===== src/rtl/serial_adder.sv =====
// serial_adder: bit-serial WIDTH-bit adder built around a single full_addr cell
// and a registered carry. An addition takes one bit per clock, LSB first.
//
// Ports:
//   clk        system clock, all state on rising edge
//   rst_n      asynchronous active-low reset
//   start      request, sampled only in IDLE
//   a, b       operands, captured on the accepting edge
//   c_in       carry-in, captured on the accepting edge
//   busy       high while the addition is in progress (ADD)
//   done       one-cycle pulse, sum/carry_out freshly updated
//   sum        registered WIDTH-bit result
//   carry_out  registered final carry

// One-bit full adder cell.
module full_addr (
  input  logic a,
  input  logic b,
  input  logic c_in,
  output logic sum,
  output logic carry_out
);
  assign sum       = a ^ b ^ c_in;
  assign carry_out = (a & b) | (c_in & (a ^ b));
endmodule

module serial_adder #(
  parameter int WIDTH = 8
) (
  input  logic             clk,
  input  logic             rst_n,
  input  logic             start,
  input  logic [WIDTH-1:0] a,
  input  logic [WIDTH-1:0] b,
  input  logic             c_in,
  output logic             busy,
  output logic             done,
  output logic [WIDTH-1:0] sum,
  output logic             carry_out
);

  localparam int CW = $clog2(WIDTH);
  localparam logic [CW-1:0] LAST = CW'(WIDTH - 1);

  typedef enum logic [1:0] {IDLE, ADD, DONE} state_e;

  state_e state_q, state_d;

  logic [WIDTH-1:0] a_sh_q, a_sh_d;
  logic [WIDTH-1:0] b_sh_q, b_sh_d;
  logic [WIDTH-1:0] acc_q, acc_d;
  logic             carry_q, carry_d;
  logic [CW-1:0]    cnt_q, cnt_d;
  logic [WIDTH-1:0] sum_q, sum_d;
  logic             co_q, co_d;

  logic fa_sum, fa_co;

  // The single adder cell always looks at the current LSBs and carry.
  full_addr u_fa (
    .a        (a_sh_q[0]),
    .b        (b_sh_q[0]),
    .c_in     (carry_q),
    .sum      (fa_sum),
    .carry_out(fa_co)
  );

  // State register
  always_ff @(posedge clk or negedge rst_n) begin
    if (!rst_n) state_q <= IDLE;
    else        state_q <= state_d;
  end

  // Next-state logic
  always_comb begin
    state_d = state_q;
    case (state_q)
      IDLE:    if (start) state_d = ADD;
      ADD:     if (cnt_q == LAST) state_d = DONE;
      DONE:    state_d = IDLE;
      default: state_d = IDLE;
    endcase
  end

  // Outputs decoded from state
  always_comb begin
    busy = 1'b0;
    done = 1'b0;
    case (state_q)
      ADD:     busy = 1'b1;
      DONE:    done = 1'b1;
      default: ;
    endcase
  end

  // Datapath next values
  always_comb begin
    a_sh_d  = a_sh_q;
    b_sh_d  = b_sh_q;
    acc_d   = acc_q;
    carry_d = carry_q;
    cnt_d   = cnt_q;
    sum_d   = sum_q;
    co_d    = co_q;
    case (state_q)
      IDLE: begin
        if (start) begin
          a_sh_d  = a;
          b_sh_d  = b;
          carry_d = c_in;
          cnt_d   = '0;
        end
      end
      ADD: begin
        // Result bits enter at the MSB so after WIDTH shifts bit 0 lands at acc[0].
        acc_d   = {fa_sum, acc_q[WIDTH-1:1]};
        a_sh_d  = {1'b0, a_sh_q[WIDTH-1:1]};
        b_sh_d  = {1'b0, b_sh_q[WIDTH-1:1]};
        carry_d = fa_co;
        cnt_d   = cnt_q + 1'b1;
        // Publish on the last bit, using the acc value that includes it.
        if (cnt_q == LAST) begin
          sum_d = acc_d;
          co_d  = fa_co;
        end
      end
      default: ;
    endcase
  end

  always_ff @(posedge clk or negedge rst_n) begin
    if (!rst_n) begin
      a_sh_q  <= '0;
      b_sh_q  <= '0;
      acc_q   <= '0;
      carry_q <= 1'b0;
      cnt_q   <= '0;
      sum_q   <= '0;
      co_q    <= 1'b0;
    end else begin
      a_sh_q  <= a_sh_d;
      b_sh_q  <= b_sh_d;
      acc_q   <= acc_d;
      carry_q <= carry_d;
      cnt_q   <= cnt_d;
      sum_q   <= sum_d;
      co_q    <= co_d;
    end
  end

  assign sum       = sum_q;
  assign carry_out = co_q;

endmodule


===== config.mk =====
export PLATFORM = asap7
export DESIGN_NAME = serial_adder
export DESIGN_NICKNAME = d
export VERILOG_FILES = /design/src/rtl/serial_adder.sv
export SDC_FILE = /design/constraint.sdc
export NUM_CORES = 1
export LEC_CHECK = 0
export ABC_AREA = 1
export BUFFER_PORTS_ARGS = -buffer_cell BUFx2_ASAP7_75t_R
export CORE_MARGIN = 1.5
export CORE_UTILIZATION = 60
export CORNER = BC
export DETAILED_ROUTE_END_ITERATION = 7
export PLACE_DENSITY = 0.93
export SKIP_CTS_REPAIR_TIMING = 1
export SLEW_MARGIN = 20
export SYNTH_ARGS = -nofsm -noshare
export SYNTH_HDL_FRONTEND = slang
export SYNTH_SLANG_ARGS = --single-unit

===== constraint.sdc =====
# times in ps, capacitances in fF
create_clock -name clk -period 236 [get_ports clk]
set_input_delay 35.4 -clock clk [delete_from_list [all_inputs] [get_ports clk]]
set_output_delay 35.4 -clock clk [all_outputs]
set_load 3 [all_outputs]

Word level (Yosys, flattened, before mapping):

Index checks and enable logic that the tools add are counted.

* add/subtract/negate cells: 1
* equality and inequality tests: 5
* multiplexer cells: 13
* bitwise operators: 5
* reductions and logical operators: 5

Operator list (number)
* $pmux W8 S2: 2
* $mux W8: 2
* $pmux W3 S2: 1
* $reduce_and A2 Y1: 3
* $mux W2: 2
* $ne A2 B2 Y1 const B: 2
* $pmux W2 S2: 1
* $add A3 B1 Y3 const B: 1
* $eq A3 B3 Y1 const B: 1
* $mux W1: 3
* $mux W3: 1
* $and A1 B1 Y1: 2
* $eq A2 B1 Y1 const B: 1
* $eq A2 B2 Y1 const B: 1
* $logic_not A2 Y1: 1
* $pmux W1 S2: 1
* $reduce_bool A2 Y1: 1
* $xor A1 B1 Y1: 2
* $or A1 B1 Y1: 1

* register bits: 39
* input port bits: 20

Logic depth before layout (Yosys ltp):

* depth in word-level cells: 4
* depth in mapped cells: 7
* depth with buffers taken out: 5

By module:

From an unflattened synthesis, not the netlist that was laid out.

* cell total of the unflattened synthesis: 231
* area, all modules: 32.849 um^2

By module, submodules not included
* serial_adder: instances 1, cells each 228, area each 32.499 um^2, seq. area each 14.405 um^2
* full_addr: instances 1, cells each 3, area each 0.350 um^2, seq. area each 0.000 um^2

Least setup slack after synthesis:

Ideal clock, no wire load.

* path type: register to register
* start point: reg state_q[1]
* end point: reg a_sh_q[1]
* library setup time: 15.0 ps
* arrival: 144.5 ps
* required time: 221.0 ps
* path slack: 76.5 ps
* stages on the path, launching flop included: 7
* path buffers: 2
* period minus slack after synthesis: 159.5 ps
* cell sequence: DFFASRHQNx1 > BUFx6f > INVx6 > AOI21x1 > BUFx6f > NOR2x1 > AOI21x1

* cells in the longest elaborated chain, start to end: 3
* elaborated cells between the ends (all ways): 6

RTL lines
* from (decl): RTL line 47 `state_e state_q, state_d;`
* from (signal assigned): RTL line 71 `else state_q <= state_d;`
* $eq A2 B1 Y1 / $logic_not A2 Y1 (equally long branches): RTL line 105 `case (state_q)`
* $reduce_bool A2 Y1 (no source line) / $ne A2 B2 Y1 (equally long branches)
* $reduce_and A2 Y1 (no source line)
* to (signal assigned): RTL line 141 `a_sh_q <= a_sh_d;`
* to (decl): RTL line 49 `logic [WIDTH-1:0] a_sh_q, a_sh_d;`

Parallel ways exist; a longest one is shown, timed or not.
A chain may end at the register's enable or synchronous reset.

Worst setup path in the final report:

* start point: reg state_q[1]
* end point: out busy

* cells in the longest elaborated chain, start to end: 2

RTL lines
* $eq A2 B1 Y1: RTL line 89 `case (state_q)`
* $mux W1: RTL line 89
* to (decl): RTL line 36 `output logic busy,`

Every way passes these cells.

==> results_dict.tcl <==
set metrics [dict create \
    min-delay-path-class "input port to register" \
    post-route-min-period_ps 199.7 \
    timing_max_transition_violations_final 0 \
    insertion_delay_ps 38 \
    clk_root_buffer_cell "BUFx2_ASAP7_75t_R" \
    hp-start "b[7]" \
    grt_start_max_net_pins 39 \
    leakage_nw 16.49 \
    synth-simple-area-share 0.3204 \
    grt_pass1_vias 1887 \
    register_area_um2 14.41 \
    cts-buffers-inserted 5 \
    post_synth_instance_area_um2 32.81 \
    setup_slack_ps 36.32 \
    cts.sink_count 38 \
    final_wirelength_um 530 \
    grt_first_pass_wirelength_um 888 \
    globalRouteTotalUtil 0.06194 \
    fraction_of_final_layout_cells_with_drive_strength_greater_than_1 0.1739 \
    power-per-cell-area_nw_per_um2 38360 \
    worstPathMaxFanout 5 \
    antenna-diode-count 0 \
    timing.fmax_mhz 5008 \
    netlist-cell-type-count 22 \
    rsz_0062_raised_after_global_routing "no" \
    core-area_um2 51.55 \
    timing.clock.skew_ps 3.330 \
    final_cell_area_um2 38.26 \
    die_y_um 10.39 \
    flow.area_growth_from_synthesis_pct 16.62 \
    maxCapViolCount 0 \
    reg2reg_setup_slack_ps 60 \
    initial_core_util 0.6363 \
    drc 0 \
    setup_viol 0 \
    fp-row-count 26 \
    max-clock-path-buffers 2 \
    path_clk_slew_ps 25 \
    fin_tns_setup_ps 0 \
    power.ir.vdd_worst_mv 10.04 \
    drt.antenna.violating_nets 0 \
    dpl.hpwl_um 391.7 \
    end_point_of_the_critical_path "busy" \
    timing.critical_path.to_type "primary output" \
    vias_per_instance 5.880 \
    die_w_um 10.39 \
    overflow 0 \
    outcome "finished, final reports clean" \
    filler_cell_count 270 \
    worst_slew_pin_slew_ps 120.9 \
    num_io_pins 31 \
    dp_area_um2 37.41 \
    floorplan.die_area_um2 108.0 \
    gpl.final_weighted_congestion 0.5235 \
    arrival_ps 164 \
    yosys_warnings 1 \
    synth-xor-area-share 0.004889 \
    worstReg2RegEnd "b_sh_q[5]" \
    worst_hold_slack_ps 4.808 \
    final-hold-violation-count 0 \
    detailroute.via_count 2064 \
    ys_ff_latch 38 \
    routedWlPerCell_um 1.510 \
    maxSlewHeadroom 0.6220 \
    launching_instance_or_port_of_the_critical_path "state_q[1]" \
    layout_worst_path_cycle_share 0.8461 \
    tritoncts "done" \
    combinational_family_with_the_most_area_after_synthesis "simple AND/OR/NAND/NOR gates" \
    postSynthCellCount 231 \
    port_buffers 30 \
    design_power_total_mw 1.468 \
    commonest_cells_after_routing_fill_and_taps_aside "NOR2x1_ASAP7_75t_R (40), INVx1_ASAP7_75t_R (38), DFFASRHQNx1_ASAP7_75t_R (38), TIEHIx1_ASAP7_75t_R (38), BUFx2_ASAP7_75t_R (36)" \
    startpoint_type "register" \
    nNetsFinal 319 \
    drt_iter0_markers 41 \
    post_synth_fa_ha_maj_area_fraction 0.006222 \
    timing.reg2reg.worst_path_depth 4 \
    htreeDepth 2 \
    first_pass_iters 3 \
    multi_input_area_um2 15.18 \
    r2r-start "state_q[1]" \
    synth_compound_gate_area_share 0.1311 \
    critical_path_required_ps 201 \
    crit_type "register to primary output" \
    synth.avg_cell_area_um2 0.1420 \
    synth.yosys.seq_area_share 0.4391 \
    final_common_cell "NOR2x1_ASAP7_75t_R" \
    detailedPlace.worstSlack_ps 67.86 \
]
[worst max-delay path: stages (launching register included)]
cell and delay, ps:
DFFASRHQNx1_ASAP7_75t_R 72, NAND2x2_ASAP7_75t_R 22, INVx1_ASAP7_75t_R 11, BUFx2_ASAP7_75t_R 19
[cells by family after synthesis]
family | count (synthesis)
other cells | 1
flops | 38
buf+inv | 54
simple gates | 98
xor+xnor | 1
fa+ha+maj | 1
compound gates | 38
[per-layer routing]
metal,wire length (um),up-vias,global-route usage,part of all wire
M4,46,22,0.01910,0.087
M1,-,797,-,-
M3,276,121,0.1239,0.52
M7,0,-,0,0
M5,19,0,0.02050,0.036
M6,0,0,0,0
M2,186,1124,0.1377,0.35
[per-stage QoR]
stage	std cells	utilization
after floorplan	268	-
after global placement	343	0.7257
after detailed placement	343	0.7257
after CTS	351	0.7421
after global routing	351	0.7421
final	351	0.7421
[worst min path at each step]
stage,to,slack (ps),cells after the start
detailed placement,b_sh_q[7],42,1
finish,b_sh_q[7],5,3
global route,a_sh_q[7],4,3
floorplan,a_sh_q[0],18,0
global placement,b_sh_q[7],41,1
CTS,b_sh_q[7],4,3
[area by class of cell]
type,instances,share of cell area
flip-flops and latches,38,0.3765
clock buffers,8,0.02210
multi-input cells,138,0.3967
well taps,52,0.03963
repair buffers,37,0.07317
inverters,40,0.04840
tie cells,38,0.04345
[flip-flops by register name, indices dropped and copies added (netlist names)]
| register | flops |
|---|---|
| cnt_q | 3 |
| a_sh_q | 8 |
| sum | 8 |
| state_q | 2 |
| carry_q | 1 |
| b_sh_q | 8 |
| carry_out | 1 |
| acc_q | 7 |
[cell usage after synthesis (all sizes together)]
master,number,area share
TIEHI,1,0.0013
AO21,7,0.019
OA21,1,0.0031
NOR3,16,0.078
XNOR2,1,0.0049
AND2,1,0.0027
FA,1,0.0062
BUF,14,0.040
AOI21,16,0.057
INV,40,0.056
NOR2,41,0.11
OAI22,3,0.013
OAI21,11,0.039
DFFASRHQN,38,0.44
NAND3,9,0.044
NAND2,31,0.084
[power breakdown]
group,internal [mW],switching [mW]
clock network,0.0816,0.0796
logic,0.299,0.513
registers,0.405,0.0897
Note: power is estimated with default switching activity, not from simulation.
